**config.mk**
```make
export PLATFORM = asap7
export DESIGN_NAME = mem_port_arbiter
export DESIGN_NICKNAME = d
export VERILOG_FILES = /design/src/rtl/mem_port_arbiter_pkg.sv /design/src/rtl/mem_port_arbiter_starve.sv /design/src/rtl/mem_port_arbiter.sv
export SDC_FILE = /design/constraint.sdc
export NUM_CORES = 1
export LEC_CHECK = 0
export CAP_MARGIN = 20
export CELL_PAD_IN_SITES_DETAIL_PLACEMENT = 1
export CELL_PAD_IN_SITES_GLOBAL_PLACEMENT = 1
export CORE_MARGIN = 1.5
export CORE_UTILIZATION = 25
export CORNER = BC
export CTS_BUF_LIST = BUFx16f_ASAP7_75t_R
export DETAILED_ROUTE_END_ITERATION = 7
export DONT_BUFFER_PORTS = 1
export PLACE_DENSITY_LB_ADDON = 0.15
export REMOVE_ABC_BUFFERS = 1
export SKIP_LAST_GASP = 1
export SLEW_MARGIN = 0
export SYNTH_ARGS = -nofsm -noshare
export SYNTH_HDL_FRONTEND = slang
export SYNTH_HIERARCHICAL = 1
export SYNTH_MINIMUM_KEEP_SIZE = 0
export SYNTH_SLANG_ARGS = --single-unit
```
**constraint.sdc**
```tcl
# times in ps, capacitances in fF
create_clock -name clk_i -period 680 [get_ports clk_i]
set_input_delay 170 -clock clk_i [delete_from_list [all_inputs] [get_ports clk_i]]
set_output_delay 170 -clock clk_i [all_outputs]
set_load 5 [all_outputs]
```
**src/rtl/mem_port_arbiter_pkg.sv**
```systemverilog
// Shared types and constants for the fetch/data memory port arbiter.
package mem_port_arbiter_pkg;

  typedef enum logic [1:0] {
    ARB_IDLE = 2'd0,
    ARB_REQ  = 2'd1,
    ARB_WAIT = 2'd2,
    ARB_RESP = 2'd3
  } arb_state_e;

  localparam logic OWN_IF = 1'b0;
  localparam logic OWN_D  = 1'b1;

  // Memory is addressed in 8-byte words; the low three address bits are dropped.
  localparam logic [63:0] MEM_ALIGN_MASK = ~64'h7;

  function automatic logic [31:0] select_word(input logic hi, input logic [63:0] word);
    return hi ? word[63:32] : word[31:0];
  endfunction

endpackage

```
**src/rtl/mem_port_arbiter_starve.sv**
```systemverilog
// Saturating count of data grants won while a fetch waits; flags when the fetch must win.
module arb_starve_counter
  import mem_port_arbiter_pkg::*;
#(
  parameter int STARVE_LIMIT = 4,
  parameter int CNT_W        = 3
) (
  input  logic clk_i,
  input  logic rst_i,
  input  logic inc_i,
  input  logic clr_i,
  output logic force_if_o
);

  localparam logic [CNT_W-1:0] LIMIT_C = CNT_W'(STARVE_LIMIT);

  logic [CNT_W-1:0] cnt_q;
  logic [CNT_W-1:0] cnt_d;

  // Clear has priority so a fetch grant always restarts the count.
  always_comb begin
    cnt_d = cnt_q;
    if (clr_i) begin
      cnt_d = '0;
    end else if (inc_i && (cnt_q != LIMIT_C)) begin
      cnt_d = cnt_q + 1'b1;
    end
  end

  always_ff @(posedge clk_i) begin
    if (rst_i) begin
      cnt_q <= '0;
    end else begin
      cnt_q <= cnt_d;
    end
  end

  assign force_if_o = (cnt_q == LIMIT_C);

endmodule

```
**src/rtl/mem_port_arbiter.sv**
```systemverilog
// Shares one 64-bit memory port between instruction fetch and data accesses,
// one transaction at a time, with data priority bounded by a starvation counter.
module mem_port_arbiter
  import mem_port_arbiter_pkg::*;
#(
  parameter int ADDR_W       = 64,
  parameter int STARVE_LIMIT = 4,
  parameter int CNT_W        = 3
) (
  input  logic              clk_i,
  input  logic              rst_i,
  input  logic              if_req_i,
  input  logic [ADDR_W-1:0] if_addr_i,
  output logic              if_done_o,
  output logic [31:0]       if_rdata_o,
  input  logic              d_req_i,
  input  logic              d_wen_i,
  input  logic [ADDR_W-1:0] d_addr_i,
  input  logic [63:0]       d_wdata_i,
  input  logic [7:0]        d_wmask_i,
  output logic              d_done_o,
  output logic [63:0]       d_rdata_o,
  output logic              mem_valid_o,
  input  logic              mem_ready_i,
  output logic [ADDR_W-1:0] mem_addr_o,
  output logic              mem_wen_o,
  output logic [63:0]       mem_wdata_o,
  output logic [7:0]        mem_wmask_o,
  input  logic              mem_rvalid_i,
  input  logic [63:0]       mem_rdata_i,
  output logic              stall_if_o,
  output logic              stall_mem_o
);

  localparam logic [ADDR_W-1:0] ALIGN_MASK = MEM_ALIGN_MASK[ADDR_W-1:0];

  arb_state_e        state_q;
  logic              owner_q;
  logic              sel_hi_q;
  logic              mem_valid_q;
  logic              mem_wen_q;
  logic [ADDR_W-1:0] mem_addr_q;
  logic [63:0]       mem_wdata_q;
  logic [7:0]        mem_wmask_q;
  logic              if_done_q;
  logic              d_done_q;
  logic [31:0]       if_rdata_q;
  logic [63:0]       d_rdata_q;

  logic in_idle;
  logic force_if;
  logic grant_d;
  logic grant_if;
  logic cnt_inc;
  logic cnt_clr;

  assign in_idle  = (state_q == ARB_IDLE);
  assign grant_d  = in_idle & d_req_i & ~(if_req_i & force_if);
  assign grant_if = in_idle & if_req_i & ~grant_d;
  assign cnt_inc  = grant_d & if_req_i;
  assign cnt_clr  = grant_if | (in_idle & ~if_req_i);

  arb_starve_counter #(
    .STARVE_LIMIT(STARVE_LIMIT),
    .CNT_W       (CNT_W)
  ) u_starve (
    .clk_i     (clk_i),
    .rst_i     (rst_i),
    .inc_i     (cnt_inc),
    .clr_i     (cnt_clr),
    .force_if_o(force_if)
  );

  // Responses only count in WAIT, so stray or post-reset rvalids fall through.
  always_ff @(posedge clk_i) begin
    if (rst_i) begin
      state_q     <= ARB_IDLE;
      owner_q     <= OWN_IF;
      sel_hi_q    <= 1'b0;
      mem_valid_q <= 1'b0;
      mem_wen_q   <= 1'b0;
      mem_addr_q  <= '0;
      mem_wdata_q <= '0;
      mem_wmask_q <= '0;
      if_done_q   <= 1'b0;
      d_done_q    <= 1'b0;
      if_rdata_q  <= '0;
      d_rdata_q   <= '0;
    end else begin
      if_done_q <= 1'b0;
      d_done_q  <= 1'b0;
      case (state_q)
        ARB_IDLE: begin
          if (grant_d) begin
            owner_q     <= OWN_D;
            mem_addr_q  <= d_addr_i & ALIGN_MASK;
            mem_wen_q   <= d_wen_i;
            mem_wdata_q <= d_wdata_i;
            mem_wmask_q <= d_wen_i ? d_wmask_i : 8'h00;
            mem_valid_q <= 1'b1;
            state_q     <= ARB_REQ;
          end else if (grant_if) begin
            owner_q     <= OWN_IF;
            sel_hi_q    <= if_addr_i[2];
            mem_addr_q  <= if_addr_i & ALIGN_MASK;
            mem_wen_q   <= 1'b0;
            mem_wdata_q <= '0;
            mem_wmask_q <= 8'h00;
            mem_valid_q <= 1'b1;
            state_q     <= ARB_REQ;
          end
        end
        ARB_REQ: begin
          if (mem_ready_i) begin
            mem_valid_q <= 1'b0;
            state_q     <= ARB_WAIT;
          end
        end
        ARB_WAIT: begin
          if (mem_rvalid_i) begin
            if (owner_q == OWN_D) begin
              d_done_q  <= 1'b1;
              d_rdata_q <= mem_rdata_i;
            end else begin
              if_done_q  <= 1'b1;
              if_rdata_q <= select_word(sel_hi_q, mem_rdata_i);
            end
            state_q <= ARB_RESP;
          end
        end
        ARB_RESP: state_q <= ARB_IDLE;
        default:  state_q <= ARB_IDLE;
      endcase
    end
  end

  assign mem_valid_o = mem_valid_q;
  assign mem_addr_o  = mem_addr_q;
  assign mem_wen_o   = mem_wen_q;
  assign mem_wdata_o = mem_wdata_q;
  assign mem_wmask_o = mem_wmask_q;
  assign if_done_o   = if_done_q;
  assign if_rdata_o  = if_rdata_q;
  assign d_done_o    = d_done_q;
  assign d_rdata_o   = d_rdata_q;
  assign stall_if_o  = if_req_i & ~if_done_q;
  assign stall_mem_o = d_req_i & ~d_done_q;

endmodule
```
**Word level (Yosys, flattened, before mapping)**

Index checks and enable logic that the tools add are counted.

- Multiplexer cells: 22
- $add $sub $neg: 1
- Bitwise gates (word level): 18
- Eq/ne operators: 8
- Reduce and logical (&&, ||, !) cells: 12

Operator list:

| cell | count |
|---|---|
| 64-bit 2-to-1 mux | 4 |
| 32-bit 2-to-1 mux | 1 |
| 8-bit 2-to-1 mux | 3 |
| 3-bit AND reduction | 5 |
| 1-bit bitwise AND | 9 |
| 1-bit 2-to-1 mux | 8 |
| 2-bit 2-to-1 mux | 4 |
| 1-bit inverter | 8 |
| 2-bit case mux with 4 select lines | 1 |
| 2-bit == test (second input constant) | 2 |
| 2-bit inequality test (second input constant) | 2 |
| 2-bit nonzero test | 2 |
| 3-bit by 1-bit adder with 3-bit output (second input constant) | 1 |
| 3-bit == test (second input constant) | 1 |
| 3-bit by 1-bit inequality test with 1-bit output (second input constant) | 1 |
| 3-bit inequality test (second input constant) | 1 |
| 3-bit OR reduction | 1 |
| 2-bit by 1-bit == test with 1-bit output (second input constant) | 1 |
| 2-bit logical NOT | 1 |
| 1-bit case mux with 2 select lines | 1 |
| 2-bit AND reduction | 1 |
| 2-bit OR reduction | 1 |
| 1-bit logical AND | 1 |
| 1-bit bitwise OR | 1 |

- Word-level logic and storage cells: 74
- Bits in registers: 243
- Input bits: 271

**Longest topological paths before layout**

Gate-level depths: netlist of run 1.

- Depth in word-level cells: 9
- Depth in mapped cells: 9
- Depth with buffers taken out: 8

**Modules after synthesis**

The synthesis of run 1 kept the hierarchy.

By module, submodules not included:

| module | cells each | seq. area each (um2) | times used | area an instance (um2) |
|---|---|---|---|---|
| mem_port_arbiter | 1336 | 69.109 | 1 | 163.908 |
| arb_starve_counter | 18 | 0.875 | 1 | 2.158 |

**Least setup slack after synthesis of run 1**

Ideal clock, no wire load.

- Kind: in2out
- Start point: input port if_req_i
- End point: output port stall_if_o
- Arrival: 211.7 ps
- Stages: 2
- Data required time: 510.0 ps
- Setup slack: 298.3 ps
- Path buffers: 1
- Cell sequence: BUFx3 -> AND2x2

- Longest elaborated chain between the ends: 1

Ends and longest elaborated chain:

| element | RTL line | source |
|---|---|---|
| start, declared | mem_port_arbiter.sv:12 | `input logic if_req_i,` |
| 1-bit bitwise AND | mem_port_arbiter.sv:146 | `assign stall_if_o = if_req_i & ~if_done_q;` |
| end, declared | mem_port_arbiter.sv:31 | `output logic stall_if_o,` |

No other way between the ends.

**Worst setup path in the final report of run 1**

- Start point: input port mem_rvalid_i
- End point: register d_rdata_q[13] (netlist: d_rdata_o[13])

- Longest elaborated chain between the ends: 1

Ends and longest elaborated chain:

| element | RTL line | source |
|---|---|---|
| start, declared | mem_port_arbiter.sv:29 | `input logic mem_rvalid_i,` |
| 3-bit AND reduction (no source line) | n/a |  |
| end signal, assigned | mem_port_arbiter.sv:123 | `d_rdata_q <= mem_rdata_i;` |
| end, declared | mem_port_arbiter.sv:48 | `logic [63:0] d_rdata_q;` |

No other way between the ends.
A chain may end at the register's enable or synchronous reset.

==> impl_metrics.ini, run 1 <==
[finish]
antenna_cells = 0
area_growth_pct = 3.16
finish.utilization_pct = 25.9
finalInstanceArea_um2 = 171
fin_nets = 1552
drive_above_1_share_pct = 37.3

[synthesis]
synth_ff_type = DFFHQNx1
synth_fa_ha_area_share_pct = 0
synth_compound_area_share_pct = 26.3
synth_top_area_share_pct = 42.1
synthArstFlopShare_pct = 0
synth_area_um2 = 166
avgSynthCellArea_um2 = 0.123
yosys.area_share.simple_pct = 17.7
synth_xor_xnor_area_share_pct = 0
synth_comb_area_leader = compound AO/OA/AOI/OAI gates
synth_cell_types = 26
ys_seq_elements = 240
ys.warnings.count = 33
ys_seq_area_share_pct = 42.1
yosysMostFrequentCell = INVx1
yosys.area.top_type = DFFHQNx1
synthTopCellsByCount = INVx1, DFFHQNx1, OA21x2
syn_inst = 1354
synth_area_leaders = DFFHQNx1, OA21x2, INVx1, OA211x2, AND2x2

[setup_path]
cp.required_ps = 725
cp_num_buf_inv = 2
worstPathCellList = INVx1, OR4x2, BUFx6f, NAND2x1, OA211x2
ff2ff_path_depth = 5
worst_path_max_delay_cell = OR4x2
critPathCaptureType = register
crit_arrival_ps = 452
cp.depth = 5
crit_fanout = 77
critPathMaxStageDelay_ps = 69
path_class = in2reg
critical-path-top-delay-family = simple AND/OR/NAND/NOR gates
cp-start-kind = input port

[drt]
via_per_inst = 7.26
drt-wirelength-per-cell_um = 3.41
num_vias = 11100
drc = 0
dr.pass1.iters = 4
drt-initial-drc-count = 221
antenna_left = 0
drt_wl_total_um = 5210

[floorplanning]
start_util_pct = 25.1
die_y_um = 28.8
core-area_um2 = 661
row_count = 95
die_w_um = 28.8
die_area_um2 = 828
pin_count = 509

[sta]
max_slew_margin_pct = 8.89
fin_tns_setup_ps = 0
rsz0062_at_grt = false
finalSetupViolations = 0
period_minus_slack_ps = 407
finalHoldViolations = 0
worst_pin_slew_ps = 292
fin_crit_sh_pct = 59.8
whs_ps = 40.1
finClkSkew_ps = 7.60
maxSlewViolCount = 0
fmax_mhz = 2460

[flow_run]
cap_viol_max_count = 0

[global_routing]
grt_util_all_layers_pct = 7.18
grt_pass1_vias = 10400
grt_pass1_wl_um = 7280
grt_max_degree = 78
gr-usage-m3_pct = 12.0
grt_util_m2_pct = 14.1
grt_busiest_layer = M2
overflow = 0
use_m4_pct = 4.66

[clock_tree]
path_clk_slew_ps = 12
cts.sinks = 240
cts_setup_buffers = 0
post_cts_hold_buffer_count = 0
htreeDepth = 1
cts_buffers = 16
cts_resized = 0
clk_latency_ps = 58
clock_path_buffers = 3
cts_tree = built
ctsRootBufferMaster = BUFx16f

[place]
post-dp-hpwl_um = 3740
port_buffers = 0
placed_area_um2 = 164
gp_congestion = 0.541

[pwr]
intPower_mw = 0.926
vdd_drop_max_mv = 2.51
leakagePower_nw = 107
switching_share_pct = 29.0
power_switching_mw = 0.378
seqPwrFrac_pct = 45.6
total_power_mw = 1.30
combPwrFrac_pct = 19.1
pwr_density_cell_nw_per_um2 = 7620
clkPwrFrac_pct = 35.3

[status]
status = finished clean

[min_path]
hold_path.class = reg2reg
hold_depth = 1
power groups by stage:
stage | clock network [mW] | logic, mW | registers, mW
finish | 0.461 | 0.249 | 0.595
global route | 0.485 | 0.262 | 0.596
CTS | 0.472 | 0.252 | 0.596
detailed placement | 0 | 0.251 | 0.612
global placement | 0 | 0.249 | 0.612
floorplan | 0 | 0.241 | 0.610
kinds of logic (layout without fill, tap and decap cells):
kind of cell    after synthesis  count (layout)
simple gates                329             329
compound gates              399             399
buf+inv                     385             320
flops                       240             240
other cells                   1               3
registers in the layout (all words and copies together) (netlist names):
name / cells
d_done_o: 1
d_rdata_o: 64
if_done_o: 1
if_rdata_o: 32
mem_addr_o: 61
mem_valid_o: 1
mem_wdata_o: 64
mem_wen_o: 1
mem_wmask_o: 8
owner_q: 1
sel_hi_q: 1
state_q: 2
u_starve/cnt_q: 3
stage by stage:
step | instances | setup WS [ps]
2_1_floorplan | 1246 | 93.5
3_3_place_gp | 1497 | 255
3_5_place_dp | 1500 | 258
4_1_cts | 1528 | 318
5_1_grt | 1529 | 277
6_report | 1529 | 273
area by class of cell:
cell class	instances	area [um2]
fillers	3361	489
multi-input cells	728	72.9
flip-flops and latches	240	70.0
inverters	275	12.1
well taps	238	6.94
clock buffers	18	5.77
repair buffers	17	2.60
clock inverters	10	0.846
tie cells	3	0.131
cell usage in the layout (no fill, tap or decap):
master	count
AND2x2	132
AND3x1	86
AND4x1	1
AND5x1	1
AO21x1	64
AO21x2	2
AOI211x1	32
AOI21x1	1
BUFx10	1
BUFx12f	1
BUFx16f	20
BUFx3	7
BUFx6f	6
CKINVDCx5p33	1
DFFHQNx1	239
DFFHQNx2	1
INVx1	276
INVx2	5
INVx3	2
INVx5	1
NAND2x1	99
NAND3x2	2
NOR2x1	4
NOR2x2	1
OA211x2	100
OA21x2	198
OAI21x1	2
OR3x1	2
OR4x2	1
TIELOx1	3
path summary, 6_finish.rpt:
| path | startpoint | end | slack (ps) |
|---|---|---|---|
| hold / removal | if_rdata_o[26] | if_rdata_o[26] | 40 |
| setup / recovery | mem_rvalid_i | d_rdata_o[13] | 273 |
| setup reg to reg | state_q[0] | d_rdata_o[48] | 302 |
| hold reg to reg | if_rdata_o[26] | if_rdata_o[26] | 40 |
layer usage:
metal,wire [um],vias up
M6,0,2
M3,2010,790
M1,-,4161
M5,679,2
M7,0,-
M2,1820,5797
M4,702,356
Power figures use the tool's default switching activity.
==> run 2, diff against run 1 <==
==> constraint.sdc (replaced) <==
# times in ps, capacitances in fF
create_clock -name clk_i -period 341 [get_ports clk_i]
set_input_delay 85.25 -clock clk_i [delete_from_list [all_inputs] [get_ports clk_i]]
set_output_delay 85.25 -clock clk_i [all_outputs]
set_load 5 [all_outputs]
==> impl_metrics.ini, run 2 (synthesis gave the netlist of run 1 again) <==
[clock_tree]
path_clk_slew_ps = 14
clk_latency_ps = 58
cts_tree = built
post_cts_hold_buffer_count = 0
ctsRootBufferMaster = BUFx16f
cts.sinks = 240
cts_setup_buffers = 0
cts_buffers = 16
htreeDepth = 1
cts_resized = 0
clock_path_buffers = 3

[drt]
num_vias = 11200
drc = 0
routed-wl-m4_um = 737
wl_m3_um = 2020
drt_wl_total_um = 5230
wl_m2_um = 1820
drt-initial-drc-count = 231
drt-wirelength-per-cell_um = 3.40
dr.pass1.iters = 4
antenna_left = 0
via_per_inst = 7.24

[pwr]
power_switching_mw = 0.757
seqPwrFrac_pct = 45.4
intPower_mw = 1.84
total_power_mw = 2.60
clkPwrFrac_pct = 35.4
leakagePower_nw = 108
combPwrFrac_pct = 19.2
pwr_density_cell_nw_per_um2 = 15100
switching_share_pct = 29.1
vdd_drop_max_mv = 3.71

[setup_path]
critPathCaptureType = register
critical-path-top-delay-family = flip-flops
cp.required_ps = 388
cp-start-kind = register
worstPathCellList = INVx3, OR4x2, BUFx6f, NAND2x1, OA211x2
critPathMaxStageDelay_ps = 74
path_class = reg2reg
crit_fanout = 53
crit_arrival_ps = 304
worst_path_max_delay_cell = DFFHQNx1
cp_num_buf_inv = 2

[place]
port_buffers = 0
placed_area_um2 = 165
gp_congestion = 0.542
post-dp-hpwl_um = 3870
pre_cts_ws_ps = 87.5

[floorplanning]
die_y_um = 28.8
die_w_um = 28.8
row_count = 95
core-area_um2 = 661
die_area_um2 = 828
start_util_pct = 25.1
pin_count = 509

[min_path]
hold_path.class = in2reg

[finish]
final_cell_mix = INVx1, DFFHQNx1, OA21x2
regArea_um2 = 70.0
fillCellCount = 3403
area_growth_pct = 3.62
final_common_cell = INVx1
finalInstanceArea_um2 = 172
antenna_cells = 0
drive_above_1_share_pct = 37.9
multi_input_area_um2 = 72.9
fin_nets = 1563

[global_routing]
grt_util_all_layers_pct = 7.24
grt_pass1_vias = 10600
grt_max_degree = 63
grt_pass1_wl_um = 7320
overflow = 0

[sta]
fin_crit_sh_pct = 75.5
finalSetupViolations = 0
period_minus_slack_ps = 257
fmax_mhz = 3890
finalHoldViolations = 0
finClkSkew_ps = 8.33
worst_slack_ps = 83.7
maxSlewViolCount = 0
worst_pin_slew_ps = 166
rsz0062_at_grt = false
max_slew_margin_pct = 48.1

[status]
status = finished clean

[flow_run]
cap_viol_max_count = 0
## run 2: changes by cell type in the layout (fill, tap and decap cells not counted), moves of 2 or more
cell	previous run	this run
INVx2	5	3
BUFx16f	20	18
INVx3	2	6
BUFx3	7	13
BUFx6f	6	15
## run 2: power by group through the flow
stage / sequential (mW) / clock, mW / combinational, mW
final: 1.18 / 0.921 / 0.499
after global routing: 1.18 / 0.972 / 0.526
after CTS: 1.18 / 0.941 / 0.508
after detailed placement: 1.22 / 0 / 0.506
after global placement: 1.22 / 0 / 0.505
after floorplan: 1.22 / 0 / 0.480
## run 2: layer usage
| layer | vias to the layer above | part of all wire, % | track usage (%) |
|---|---|---|---|
| M7 | - | 0 | 0 |
| M4 | 344 | 14 | 5.10 |
| M3 | 763 | 39 | 12.2 |
| M6 | 0 | 0.076 | 0 |
| M1 | 4183 | - | - |
| M2 | 5856 | 35 | 13.9 |
| M5 | 4 | 13 | 5.07 |
## run 2: through the flow
step | TNS, ps | utilization (%) | cells | hold slack (ps)
2_1_floorplan | -28191 | - | 1246 | 38.8
3_3_place_gp | 0 | 25.0 | 1512 | 40.4
3_5_place_dp | 0 | 25.0 | 1512 | 40.0
4_1_cts | 0 | 26.0 | 1540 | 19.6
5_1_grt | 0 | 26.0 | 1540 | 21.0
6_report | 0 | 26.0 | 1540 | 22.4
## run 2: layout make-up
cell class,instances,share of cell area [%]
inverters,275,7.02
multi-input cells,728,42.4
flip-flops and latches,240,40.7
well taps,238,4.03
repair buffers,28,1.93
tie cells,3,0.0763
clock inverters,10,0.508
clock buffers,18,3.36
## run 2: path summary, 6_finish.rpt
check,start,endpoint,slack [ps],cells past startpoint
worst max-delay path,state_q[0],d_rdata_o[2],84,5
worst min-delay path,rst_i,if_rdata_o[8],22,1
worst max register to register,state_q[0],d_rdata_o[2],84,5
worst min register to register,if_rdata_o[6],if_rdata_o[6],40,1
==> run 3, diff against run 2 <==
--- a/config.mk
+++ b/config.mk
@@ -5,6 +5,7 @@
 export SDC_FILE = /design/constraint.sdc
 export NUM_CORES = 1
 export LEC_CHECK = 0
+export ABC_AREA = 1
 export CAP_MARGIN = 20
 export CELL_PAD_IN_SITES_DETAIL_PLACEMENT = 1
 export CELL_PAD_IN_SITES_GLOBAL_PLACEMENT = 1
==> constraint.sdc (replaced) <==
# times in ps, capacitances in fF
create_clock -name clk_i -period 250 [get_ports clk_i]
set_input_delay 62.5 -clock clk_i [delete_from_list [all_inputs] [get_ports clk_i]]
set_output_delay 62.5 -clock clk_i [all_outputs]
set_load 5 [all_outputs]
==> impl_metrics.ini, run 3 <==
[setup_path]
crit_start = u_starve/cnt_q[2]
crit_arrival_ps = 285
r2r_start = u_starve/cnt_q[2]
path_class = reg2reg
cp.required_ps = 303
critPathCaptureType = register
crit_fanout = 21
cp-start-kind = register

[floorplanning]
die_area_um2 = 917
die_y_um = 30.3
start_util_pct = 25.3
row_count = 100
core-area_um2 = 736
pin_count = 509
die_w_um = 30.3

[drt]
drt_wl_total_um = 5700
drt-wirelength-per-cell_um = 3.11
drc = 0
dr.pass1.iters = 4
antenna_left = 0
num_vias = 12000
drt-initial-drc-count = 116
via_per_inst = 6.52

[synthesis]
ys.warnings.count = 33
synth_cell_types = 24
synthArstFlopShare_pct = 0
yosysMostFrequentCell = INVx1
synth_ff_type = DFFHQNx1
synth_area_um2 = 186
yosys.area.top_type = DFFHQNx1
avgSynthCellArea_um2 = 0.116
syn_inst = 1607
synthTopCellsByCount = INVx1, DFFHQNx1, NAND2x1
ys_seq_area_share_pct = 37.6
synth_top_area_share_pct = 37.6
ys_seq_elements = 240
synth_area_leaders = DFFHQNx1, NAND2x1, AND2x2, INVx1, NOR2x1

[pwr]
vdd_drop_max_mv = 9.35
intPower_mw = 2.75
clkPwrFrac_pct = 28.7
seqPwrFrac_pct = 41.4
leakagePower_nw = 120
pwr_density_cell_nw_per_um2 = 21500
combPwrFrac_pct = 29.9
power_switching_mw = 1.45
switching_share_pct = 34.6

[global_routing]
grt_pass1_vias = 11800
grt_pass1_wl_um = 8060
grt_util_all_layers_pct = 7.25
grt_max_degree = 108
overflow = 0

[sta]
finalSetupViolations = 0
worst_pin_slew_ps = 178
rsz0062_at_grt = false
fin_tns_setup_ps = 0
fin_crit_sh_pct = 92.7
period_minus_slack_ps = 232
whs_ps = 8.29
finClkSkew_ps = 5.16
max_slew_margin_pct = 44.5
finalHoldViolations = 0
fmax_mhz = 4310
maxSlewViolCount = 0

[clock_tree]
cts_setup_buffers = 0
cts_tree = built
htreeDepth = 1
clk_latency_ps = 56
post_cts_hold_buffer_count = 6
ctsRootBufferMaster = BUFx16f
cts_buffers = 16
cts.sinks = 240
clock_path_buffers = 3
cts_resized = 0
path_clk_slew_ps = 13

[place]
port_buffers = 0
gp_congestion = 0.546
post-dp-hpwl_um = 4350

[finish]
area_growth_pct = 5.11
final_cell_mix = INVx1, DFFHQNx1, NAND2x1
fin_nets = 1844
antenna_cells = 0
final_common_cell = INVx1
finish.utilization_pct = 26.6
drive_above_1_share_pct = 22.2
fillCellCount = 3958

[status]
status = finished clean

[min_path]
hold_path.class = in2reg
hold_path_startpoint = rst_i

[flow_run]
cap_viol_max_count = 0
==> run 3: changes by cell type after synthesis, sizes merged, moves of 32 or more <==
cell | previous run | this run
AND3 | 86 | 2
NOR3 | 0 | 62
NOR2 | 5 | 169
AND2 | 132 | 197
AOI21 | 1 | 77
OAI21 | 2 | 67
AOI211 | 32 | 0
NAND2 | 99 | 205
OA21 | 198 | 66
OA211 | 100 | 0
INV | 275 | 344
==> run 3: power groups by stage <==
stage / sequential [mW] / clock (mW) / combinational [mW]
after global routing: 1.75 / 1.28 / 1.32
after detailed placement: 1.79 / 0 / 1.27
final: 1.74 / 1.21 / 1.25
after CTS: 1.74 / 1.24 / 1.28
after global placement: 1.79 / 0 / 1.27
after floorplan: 1.79 / 0 / 1.29
==> run 3: kinds of logic after synthesis <==
group                  Yosys count  synth area share, %
AND/OR/NAND/NOR                645                 33.4
buffers and inverters          443                 13.1
AO/OA/AOI/OAI                  278                 15.8
flip-flops                     240                 37.6
other                            1               0.0235
==> run 3: worst max-delay path: stages, from the launching register on <==
cell,delay [ps]
DFFHQNx1,40
INVx1,15
NAND2x1,13
NOR2x1,9
INVx1,7
OAI21x1,19
NOR2x2,21
BUFx3,25
BUFx6f,22
AND2x2,25
OA21x2,16
==> run 3: per-layer routing <==
layer / share of wire (%) / up-vias / GRT usage, % / wire length [um]
M7: 0 / - / 0 / 0
M6: 0 / 0 / 0 / 0
M5: 14 / 0 / 5.81 / 800
M4: 13 / 444 / 4.80 / 720
M3: 40 / 714 / 12.3 / 2260
M2: 34 / 6127 / 13.5 / 1920
M1: - / 4666 / - / -
==> run 3: worst paths after layout <==
path                                          end  slack (ps)  depth (start not counted)
worst min register to register  u_starve/cnt_q[2]          44                          2
worst max register to register    mem_wdata_o[60]          18                         10
worst min-delay path                d_rdata_o[13]           8                          1
worst max-delay path              mem_wdata_o[60]          18                         10
==> run 3: stage by stage <==
step / worst slack, ps / std cells / area, um2 / total power, mW
final: 18.2 / 1834 / 196 / 4.20
after global routing: 6.66 / 1834 / 196 / 4.35
after CTS: 20.9 / 1834 / 196 / 4.26
after detailed placement: 20.2 / 1800 / 189 / 3.06
after global placement: 20.1 / 1800 / 189 / 3.06
after floorplan: -506 / 1510 / 177 / 3.07
==> run 3: layout make-up <==
| type | instances | area, um2 | share of cell area [%] |
|---|---|---|---|
| tie cells | 3 | 0.131 | 0.0671 |
| clock buffers | 17 | 5.45 | 2.79 |
| well taps | 251 | 7.32 | 3.74 |
| multi-input cells | 923 | 91.7 | 46.9 |
| flip-flops and latches | 240 | 70.0 | 35.8 |
| repair buffers | 45 | 5.19 | 2.65 |
| inverters | 344 | 15.2 | 7.79 |
| clock inverters | 11 | 0.598 | 0.306 |
